<file path="src/rtl/noc_input_buffer.sv">
// noc_input_buffer: credit-based input port buffer for one NoC router port.
// Flits from the upstream link are stored in a DEPTH-entry first-word-fall-through FIFO.
// A packet FSM walks header, size and payload flits. It raises a routing request (h)
// while a header waits at the head, and forwards flits downstream once routing is granted.
//
// Ports:
//   clk       clock; all state updates on posedge
//   rst       synchronous active-low reset
//   rx        upstream flit valid
//   data_in   upstream flit
//   credit_o  space available; upstream may send only while high
//   tx        downstream flit valid
//   data_out  FIFO head flit (undefined while count == 0)
//   credit_i  downstream accepts a flit this cycle
//   h         routing request; header flit is at the FIFO head
//   ack_h     routing granted for the pending header
//   count     FIFO occupancy, 0..DEPTH
//   overflow  sticky error: rx seen while credit_o was low
module noc_input_buffer #(
  parameter int unsigned DATA_W = 16,
  parameter int unsigned DEPTH  = 4,
  localparam int unsigned CNT_W = $clog2(DEPTH) + 1
) (
  input  logic              clk,
  input  logic              rst,
  input  logic              rx,
  input  logic [DATA_W-1:0] data_in,
  output logic              credit_o,
  output logic              tx,
  output logic [DATA_W-1:0] data_out,
  input  logic              credit_i,
  output logic              h,
  input  logic              ack_h,
  output logic [CNT_W-1:0]  count,
  output logic              overflow
);

  localparam int unsigned PTR_W = $clog2(DEPTH);

  typedef enum logic [1:0] {StIdle, StHdr, StSize, StPayload} state_e;

  state_e              state_q, state_d;
  logic [DATA_W-1:0]   mem_q [DEPTH];
  logic [PTR_W-1:0]    wr_ptr_q, rd_ptr_q;
  logic [CNT_W-1:0]    count_q, count_d;
  logic [DATA_W-1:0]   remaining_q, remaining_d;
  logic                overflow_q;
  logic                h_q, tx_q;
  logic                wr_en, rd_en;

  // credit_o is low during reset, so no write can slip in while rst is asserted.
  assign credit_o = rst && (count_q != CNT_W'(DEPTH));
  assign wr_en    = rx && credit_o;
  assign rd_en    = tx_q && credit_i;
  assign data_out = mem_q[rd_ptr_q];

  assign tx       = tx_q;
  assign h        = h_q;
  assign count    = count_q;
  assign overflow = overflow_q;

  always_comb begin
    count_d = count_q;
    if (wr_en && !rd_en) begin
      count_d = count_q + CNT_W'(1);
    end else if (rd_en && !wr_en) begin
      count_d = count_q - CNT_W'(1);
    end
  end

  always_comb begin
    state_d     = state_q;
    remaining_d = remaining_q;
    unique case (state_q)
      StIdle: begin
        if (ack_h && h_q) state_d = StHdr;
      end
      StHdr: begin
        if (rd_en) state_d = StSize;
      end
      StSize: begin
        if (rd_en) begin
          remaining_d = data_out;
          state_d     = (data_out == '0) ? StIdle : StPayload;
        end
      end
      StPayload: begin
        if (rd_en) begin
          remaining_d = remaining_q - DATA_W'(1);
          if (remaining_q == DATA_W'(1)) state_d = StIdle;
        end
      end
      default: state_d = StIdle;
    endcase
  end

  // Storage has no reset; only the pointers and count define which entries are valid.
  always_ff @(posedge clk) begin
    if (wr_en) mem_q[wr_ptr_q] <= data_in;
  end

  always_ff @(posedge clk) begin
    if (!rst) begin
      state_q     <= StIdle;
      wr_ptr_q    <= '0;
      rd_ptr_q    <= '0;
      count_q     <= '0;
      remaining_q <= '0;
      overflow_q  <= 1'b0;
      h_q         <= 1'b0;
      tx_q        <= 1'b0;
    end else begin
      state_q     <= state_d;
      count_q     <= count_d;
      remaining_q <= remaining_d;
      if (wr_en) wr_ptr_q <= wr_ptr_q + PTR_W'(1);
      if (rd_en) rd_ptr_q <= rd_ptr_q + PTR_W'(1);
      if (rx && !credit_o) overflow_q <= 1'b1;
      // Registered from next state so h/tx track state and occupancy of the coming cycle.
      h_q  <= (state_d == StIdle) && (count_d != '0);
      tx_q <= (state_d != StIdle) && (count_d != '0);
    end
  end

endmodule
</file>
<file path="config.mk">
export PLATFORM = ihp-sg13g2
export DESIGN_NAME = noc_input_buffer
export DESIGN_NICKNAME = d
export VERILOG_FILES = /design/src/rtl/noc_input_buffer.sv
export SDC_FILE = /design/constraint.sdc
export NUM_CORES = 1
export LEC_CHECK = 0
export BUFFER_PORTS_ARGS = -buffer_cell sg13g2_buf_4
export CAP_MARGIN = 20
export CORE_MARGIN = 35
export CORE_UTILIZATION = 59
export DETAILED_ROUTE_END_ITERATION = 12
export GPL_ROUTABILITY_DRIVEN = 0
export HOLD_SLACK_MARGIN = 0.03
export PLACE_DENSITY = 0.85
export SYNTH_ARGS = -nofsm -noshare
export SYNTH_HDL_FRONTEND = slang
export SYNTH_SLANG_ARGS = --single-unit
</file>
<file path="constraint.sdc">
create_clock -name clk -period 1.5 [get_ports clk]
set_input_delay 0.45 -clock clk [delete_from_list [all_inputs] [get_ports clk]]
set_output_delay 0.45 -clock clk [all_outputs]
set_load 0.01 [all_outputs]
</file>
==> results of run 1 <==
## stage by stage
step           cell area (um^2)  hold slack (ns)  instances  setup TNS (ns)  worst slack [ns]
2_1_floorplan              9250            0.282        483               0            0.0325
3_3_place_gp              10100            0.283        552               0            0.0372
3_5_place_dp              10100            0.287        552         -0.0804           -0.0422
6_report                  10800            0.297        603           -1.08            -0.102
5_1_grt                   10800            0.271        603           -2.46            -0.169
4_1_cts                   10800            0.298        599           -1.31            -0.126
## worst register-to-register path, delay by kind of cell (launching register included)
kind	cells	stage delay [ns]
AO/OA/AOI/OAI	1	0.19
buffers and inverters	3	0.34
flip-flops	1	0.22
multiplexers	1	0.25
AND/OR/NAND/NOR	3	0.46
## cells by family (layout without fill, tap and decap cells)
family          count (synthesis)  after routing  synth area share, %
simple gates                  106            106                 12.1
flops                          94             94                 53.7
mux                            84             84                 21.5
compound gates                 55             55                 6.47
buf+inv                        44            164                 5.10
xor+xnor                        6              6                 1.02
other cells                     1             94               0.0847
## cells in the final DEF, fill, tap and decap left out, types with 7 or more instances in the layout
cell type  instances
nor4_2             7
buf_2             23
dfrbpq_1          92
mux4_1            16
o21ai_1           24
buf_8             27
tiehi             94
nand3_1           10
a22oi_1           12
buf_1             54
nand4_1            9
mux2_1            68
nor3_1            10
a21oi_1           12
nand2_1           15
nor2_1            29
buf_4             44
inv_1             16
## power groups by stage
stage / Clock [uW] / Sequential (uW) / Combinational, uW
floorplan: 0 / 4160 / 963
global placement: 0 / 4220 / 1440
detailed placement: 0 / 4240 / 1480
CTS: 1430 / 4210 / 1670
global route: 1530 / 4250 / 1820
finish: 1420 / 4220 / 1670
## routing by layer
metal	wire [um]	global-route usage, %
Metal2	9680	17.2
Metal3	7010	9.53
Metal4	767	0.239
Metal5	6	0
## worst paths after layout
check / start / slack (ns) / endpoint / depth (start not counted)
worst max-delay path: flip-flop / -0.10 / data_out[14] / 4
worst min-delay path: overflow$_SDFFE_PN0P_ / 0.30 / overflow$_SDFFE_PN0P_ / 2
worst max register to register: flip-flop / -0.08 / state_q[0]$_SDFF_PN0_ / 8
worst min register to register: overflow$_SDFFE_PN0P_ / 0.30 / overflow$_SDFFE_PN0P_ / 2
## sequential cells by signal, summed over array words and instances (netlist names), named ones only
register / count
mem_q: 64
remaining_q: 16
count: 3
rd_ptr_q: 2
state_q: 2
wr_ptr_q: 2
h: 1
overflow: 1
tx: 1
## area by class of cell
cell class / instances / area [um^2] / share of cell area, %
Sequential cell: 94 / 4610 / 42.8
Clock buffer: 17 / 392 / 3.64
Timing Repair Buffer: 131 / 1480 / 13.8
Inverter: 14 / 76.2 / 0.707
Clock inverter: 2 / 10.9 / 0.101
Multi-Input combinational cell: 251 / 3520 / 32.7
Tie cell: 94 / 682 / 6.33
## timing repair
item,CTS,global route
endpoints found under the hold margin,0,0
resized for setup,21,2
endpoints found under the setup margin,19,21
setup buffers,28,5
pin swaps,4,0
==> impl_metrics.toml, run 1 <==
[power]
intPower_uw = 5770
switchingPower_uw = 1550
power_frac_seq_pct = 57.7
p_comb_share_pct = 22.9
leakage_uw = 0.296
power_uw = 7320
irDropWorstVdd_mv = 10.3
p_per_area_mw_per_mm2 = 679
p_clk_share_pct = 19.4
swShare_pct = 21.2

[job]
drv_cap = 0

[setup_path]
cp_cell_sequence = "buf_8 > mux4_1 > buf_8 > buf_8"
cp_top_family = "multiplexers"
path_buf_inv = 3
endpoint_kind = "primary output"
crit_top_cell = "buf_8"
arrival_ns = 1.15
slowest_stage = "mux4_1"
worstSetupPathType = "flip-flop to primary output"
worstPathRequired_ns = 1.05
start_kind = "flip-flop"
cp_max_fo = 6
max_stage_delay_ns = 0.30

[die]
initial_utilization_pct = 60.7
core_area_mm2 = 0.0141
fp.dieH_um = 191
row_count = 31
tapCellCount = 0
die-area_mm2 = 0.0363
die_x_um = 191
num_io_pins = 44

[yosys]
synth.most_common_cell = "dfrbpq_1"
synth_commonest_cells = "dfrbpq_1, mux2_1, nor2_1"
avgSynthCellArea_um2 = 22.0
yosys.area.top_type = "dfrbpq_1"
synth_top_area_share_pct = 53.7
synth_seq_cells = 94
syn-cell-area_mm2 = 0.00857
synth_seq_area_share_pct = 53.7
syn_inst = 390
yosysWarningCount = 1
ys.flop_type = "dfrbpq_1"
synth_area_leaders = "dfrbpq_1, mux2_1, mux4_1"
synth.distinct_cells = 33

[timing]
tightest_slew_ns = 0.324
period_needed_ns = 1.60
finClkSkew_ns = 0.00570
setup_slack_ns = -0.102
timing.slew.headroom_pct = 87.1
rsz0062_at_grt = "yes"
hold_viol = 0
setup_viol = 19
timing.final.crit_share_pct = 107
max_freq_ghz = 0.624
drv_fanout = 1
maxSlewViolCount = 0

[status]
violations = "max-fanout violations, negative setup slack"
outcome = "finished, violations left"

[route]
wirelength_mm = 17.5
antenna_left = 0
drc = 0
wl_per_cell_um = 29.0
vias_per_cell = 6.08
drtIter0Drc = 282
first_pass_iters = 5
num_vias = 3665

[min_path]
hold_class = "flip-flop to flip-flop"

[clock_network]
cts_root_buffer = "buf_4"
numCtsBuffers = 17
cts_buffer_depth = 2
clk_latency_ns = 0.34
path_clk_slew_ns = 0.04
cts_sinks = 94
h-tree-depth = 4
hold_buffers = 0
cts_tree = "built"

[global_route]
first_global_vias = 3776
gr-usage-all-layers_pct = 6.54
grt_pass1_wl_mm = 26.8
grt_max_degree = 17
grt_overflow_total = 0
antenna_found_initial = 0

[layout]
fin_util_pct = 76.3
layout-drive-gt1-share_pct = 17.2
nFillCells = 535
nets = 624
areaGrowthSynthToFinish_pct = 25.7
antenna_cells = 0

[placed_design]
hpwl_mm = 12.7
portBuffers = 43
(Power assumes the default switching activity.)
==> run 2: changes to the inputs <==
--- a/config.mk
+++ b/config.mk
@@ -13,6 +13,8 @@
 export GPL_ROUTABILITY_DRIVEN = 0
 export HOLD_SLACK_MARGIN = 0.03
 export PLACE_DENSITY = 0.85
+export SKIP_CTS_REPAIR_TIMING = 1
+export SLEW_MARGIN = 20
 export SYNTH_ARGS = -nofsm -noshare
 export SYNTH_HDL_FRONTEND = slang
 export SYNTH_SLANG_ARGS = --single-unit
==> run 2 against run 1 <==
The run still ends with max-fanout violations, negative setup slack unresolved. Hold slack worse by 0.0016 ns. Core utilization down 0.71 points. Sequential power about the same. Sequential cell count unchanged. Die area unchanged. Register-to-register slack better by 0.06 ns. Combinational power down 4%. Via count down 1.7%. Cell count down 1.7%. Critical endpoint unchanged.
==> impl_metrics.toml, run 2 (synthesized netlist as in run 1, its figures left out) <==
[status]
outcome = "finished, violations left"
violations = "max-fanout violations, negative setup slack"

[route]
drtIter0Drc = 291
num_vias = 3601
drt-metal2-wl_mm = 9.17
wl_per_cell_um = 28.4
vias_per_cell = 6.07
highest_layer = "Metal5"
first_pass_iters = 4
wl_metal4_um = 572
antenna_left = 0
drc = 0
wl_metal3_mm = 7.09
wirelength_mm = 16.8

[die]
num_io_pins = 44
die_x_um = 191
tapCellCount = 0
row_count = 31
core_area_mm2 = 0.0141
initial_utilization_pct = 60.7
fp.dieH_um = 191
die-area_mm2 = 0.0363

[placed_design]
place_ws_ns = -0.0422
portBuffers = 43
placedCellCount = 552
hpwl_mm = 12.7

[setup_path]
max_stage_delay_ns = 0.30
path_buf_inv = 3
crit_top_cell = "buf_8"
cp_cell_sequence = "buf_8 > mux4_1 > buf_8 > buf_8"
start_kind = "flip-flop"
worstPathRequired_ns = 1.05
cp_top_family = "multiplexers"
endpoint_kind = "primary output"
cp_max_fo = 6
worstSetupPathType = "flip-flop to primary output"
slowest_stage = "mux4_1"
arrival_ns = 1.14

[power]
switchingPower_uw = 1520
intPower_uw = 5720
p_comb_share_pct = 22.2
p_per_area_mw_per_mm2 = 678
swShare_pct = 21.0
p_clk_share_pct = 19.6
power_frac_seq_pct = 58.2
leakage_uw = 0.299
irDropWorstVdd_mv = 7.74

[timing]
timing.slew.headroom_pct = 86.5
maxSlewViolCount = 0
setup_slack_ns = -0.0891
finClkSkew_ns = 0.00242
max_freq_ghz = 0.629
timing.final.crit_share_pct = 106
period_needed_ns = 1.59
setup_viol = 18
drv_fanout = 1
hold_viol = 0
rsz0062_at_grt = "yes"
tightest_slew_ns = 0.339
finalSetupTns_ns = -0.819
hold_ws_ns = 0.295

[min_path]
hold_class = "flip-flop to flip-flop"

[clock_network]
path_clk_slew_ns = 0.04
cts_tree = "built"
h-tree-depth = 4
clk_latency_ns = 0.34
numCtsBuffers = 17
cts_buffer_depth = 2
cts_root_buffer = "buf_4"
cts_sinks = 94

[job]
drv_cap = 0

[layout]
final_cell_count_no_fill = 593
top_register = "mem_q"
final_common_cell = "tiehi"
layout_common_cells = "tiehi, dfrbpq_1, mux2_1"
largest_register_ffs = 64
nets = 614
fin_util_pct = 75.6
layout-drive-gt1-share_pct = 16.4
antenna_cells = 0
areaGrowthSynthToFinish_pct = 24.6

[global_route]
grt_overflow_total = 0
grt_max_degree = 17
grt_pass1_wl_mm = 25.5
antenna_found_initial = 0
gr-usage-all-layers_pct = 6.17
first_global_vias = 3636
-- run 2: path summary, 6_finish.rpt --
kind | start | end | slack (ns) | cells after the start
min reg2reg | overflow$_SDFFE_PN0P_ | overflow$_SDFFE_PN0P_ | 0.29 | 2
min | overflow$_SDFFE_PN0P_ | overflow$_SDFFE_PN0P_ | 0.29 | 2
max | flip-flop | data_out[14] | -0.09 | 4
max reg2reg | flip-flop | h$_SDFF_PN0_ | -0.02 | 7
-- run 2: power groups by stage --
stage / clock network [uW] / registers [uW] / logic (uW)
detailed placement: 0 / 4240 / 1480
CTS: 1430 / 4210 / 1500
global route: 1510 / 4250 / 1750
floorplan: 0 / 4160 / 963
global placement: 0 / 4220 / 1440
finish: 1420 / 4210 / 1610
-- run 2: per-layer routing --
| layer | vias to the layer above | track usage [%] |
|---|---|---|
| Metal5 | - | 0 |
| Metal4 | 4 | 0.179 |
| Metal3 | 90 | 9.47 |
| Metal2 | 1675 | 15.7 |
| Metal1 | 1832 | - |
-- run 2: layout make-up --
| cell class | count | area [um^2] |
|---|---|---|
| timing repair buffer | 121 | 1380 |
| tie | 94 | 682 |
| multi-input combinational | 251 | 3520 |
| inverter | 14 | 76.2 |
| clock buffer | 17 | 392 |
| clock inverter | 2 | 10.9 |
| fill | 545 | 3440 |
| sequential | 94 | 4610 |
-- run 2: through the flow --
step,total power (uW),area (um^2)
6_report,7240,10700
5_1_grt,7510,10700
4_1_cts,7150,10500
3_5_place_dp,5720,10100
3_3_place_gp,5670,10100
2_1_floorplan,5120,9250
-- run 2: worst min-delay path, delay by kind of cell, from the launching register on --
family / cells / cell delay, ns
buffers and inverters: 1 / 0.03
AO/OA/AOI/OAI: 1 / 0.05
flip-flops: 1 / 0.18
==> run 3: changes to the inputs <==
==> constraint.sdc (replaced) <==
create_clock -name clk -period 1.5 [get_ports clk]
set_input_delay 0.3 -clock clk [delete_from_list [all_inputs] [get_ports clk]]
set_output_delay 0.3 -clock clk [all_outputs]
set_load 0.01 [all_outputs]
==> run 3 against run 2 <==
The flow finishes with violations (max-fanout violations). Critical path depth increased by 3. Hold slack got worse by 0.16 ns. First-iteration DRC count fell by 30%. Setup slack improved by 0.12 ns. Clock skew up 0.00053 ns. Sequential share of layout area grew 0.81 points. Die area stayed put. Clock power hardly changed. Register-to-register slack gained 0.05 ns. Critical path type is now flip-flop to flip-flop.
==> impl_metrics.toml, run 3 (synthesized netlist as in run 1, its figures left out) <==
[status]
outcome = "finished, violations left"
violations = "max-fanout violations"

[route]
vias_per_cell = 6.24
wl_per_cell_um = 29.0
antenna_left = 0
drc = 0
wirelength_mm = 16.5
first_pass_iters = 4
num_vias = 3545
drtIter0Drc = 205

[setup_path]
crit_end = "h$_SDFF_PN0_"
worstSetupPathType = "flip-flop to flip-flop"
worstPathRequired_ns = 1.71
worstRegToRegCells = 7
start_kind = "flip-flop"
r2r_slack_ns = 0.03
arrival_ns = 1.68
cp_max_fo = 8
endpoint_kind = "flip-flop"
reg2reg_to = "h$_SDFF_PN0_"
max_stage_delay_ns = 0.27
slowest_stage = "mux4_1"
cp_cell_sequence = "buf_8 > mux4_1 > nor4_2 > nand4_1 > buf_2 > a221oi_1 > nor2b_1"

[global_route]
grt_overflow_total = 0
antenna_found_initial = 0
grt_max_degree = 17
grt_pass1_wl_mm = 25.3
first_global_vias = 3688
gr-usage-all-layers_pct = 6.11

[layout]
fin_util_pct = 74.2
largest_register_ffs = 64
nets = 589
antenna_cells = 0
areaGrowthSynthToFinish_pct = 22.2
top_register = "mem_q"
final_cell_count_no_fill = 568
layout_common_cells = "tiehi, dfrbpq_1, mux2_1"
final_common_cell = "tiehi"
layout-drive-gt1-share_pct = 16.5

[clock_network]
cts_sinks = 94
path_clk_slew_ns = 0.03
clk_latency_ns = 0.33
cts_buffer_depth = 2
numCtsBuffers = 17
cts_root_buffer = "buf_4"
cts_tree = "built"
h-tree-depth = 4

[die]
initial_utilization_pct = 60.7
die_x_um = 191
tapCellCount = 0
die-area_mm2 = 0.0363
row_count = 31
core_area_mm2 = 0.0141
fp.dieH_um = 191
num_io_pins = 44

[timing]
rsz0062_at_grt = "yes"
tightest_slew_ns = 0.292
maxSlewViolCount = 0
timing.final.crit_share_pct = 97.8
period_needed_ns = 1.47
finClkSkew_ns = 0.00296
hold_viol = 0
drv_fanout = 1
setup_viol = 0
timing.slew.headroom_pct = 88.4
max_freq_ghz = 0.682

[power]
power_uw = 7150
leakage_uw = 0.302
irDropWorstVdd_mv = 12.1
p_per_area_mw_per_mm2 = 682

[placed_design]
placedCellCount = 548
portBuffers = 43
hpwl_mm = 13.2

[min_path]
holdPathStages = 3
hold_class = "primary input to flip-flop"

[job]
drv_cap = 0
[run 3: stage by stage]
step | TNS (ns) | worst slack (ns) | hold slack (ns) | instance area [um^2]
3_5_place_dp | 0 | 0.0194 | 0.296 | 10000
5_1_grt | -0.0757 | -0.0475 | 0.109 | 10500
3_3_place_gp | 0 | 0.0842 | 0.281 | 10000
2_1_floorplan | 0 | 0.115 | 0.282 | 9250
4_1_cts | -0.0912 | -0.0432 | 0.120 | 10400
6_report | 0 | 0.0333 | 0.139 | 10500
[run 3: metal layers]
layer / vias to the layer above / part of all wire, % / track usage, % / wire (um)
Metal2: 1629 / 54 / 15.8 / 8850
Metal5: - / 0.14 / 0 / 23
Metal3: 133 / 42 / 9.14 / 6910
Metal4: 2 / 4.2 / 0.215 / 687
Metal1: 1781 / - / - / -
[run 3: report_power, final]
part,switching [uW],internal [uW]
Combinational,674,826
Sequential,220,4020
Clock,600,808
Total,1490,5650
[run 3: cell type report]
type	count	area (um^2)
Clock buffer	17	392
Clock inverter	2	10.9
Fill cell	575	3640
Inverter	14	76.2
Multi-Input combinational cell	251	3520
Sequential cell	94	4610
Tie cell	94	682
Timing Repair Buffer	96	1190
[run 3: worst min path at each step]
stage	start	to	slack (ns)
after detailed placement	overflow$_SDFFE_PN0P_	overflow$_SDFFE_PN0P_	0.30
after floorplan	remaining_q[11]$_SDFFE_PN0P_	remaining_q[11]$_SDFFE_PN0P_	0.28
after global placement	overflow$_SDFFE_PN0P_	overflow$_SDFFE_PN0P_	0.28
final	rst	state_q[1]$_SDFF_PN0_	0.14
after global routing	rst	state_q[1]$_SDFF_PN0_	0.11
after CTS	rst	state_q[1]$_SDFF_PN0_	0.12
[run 3: critical path: cells and delay by family (launching register included)]
kind	cells	cell delay, ns
AO/OA/AOI/OAI	1	0.16
buffers and inverters	2	0.24
flip-flops	1	0.22
multiplexers	1	0.27
AND/OR/NAND/NOR	3	0.44
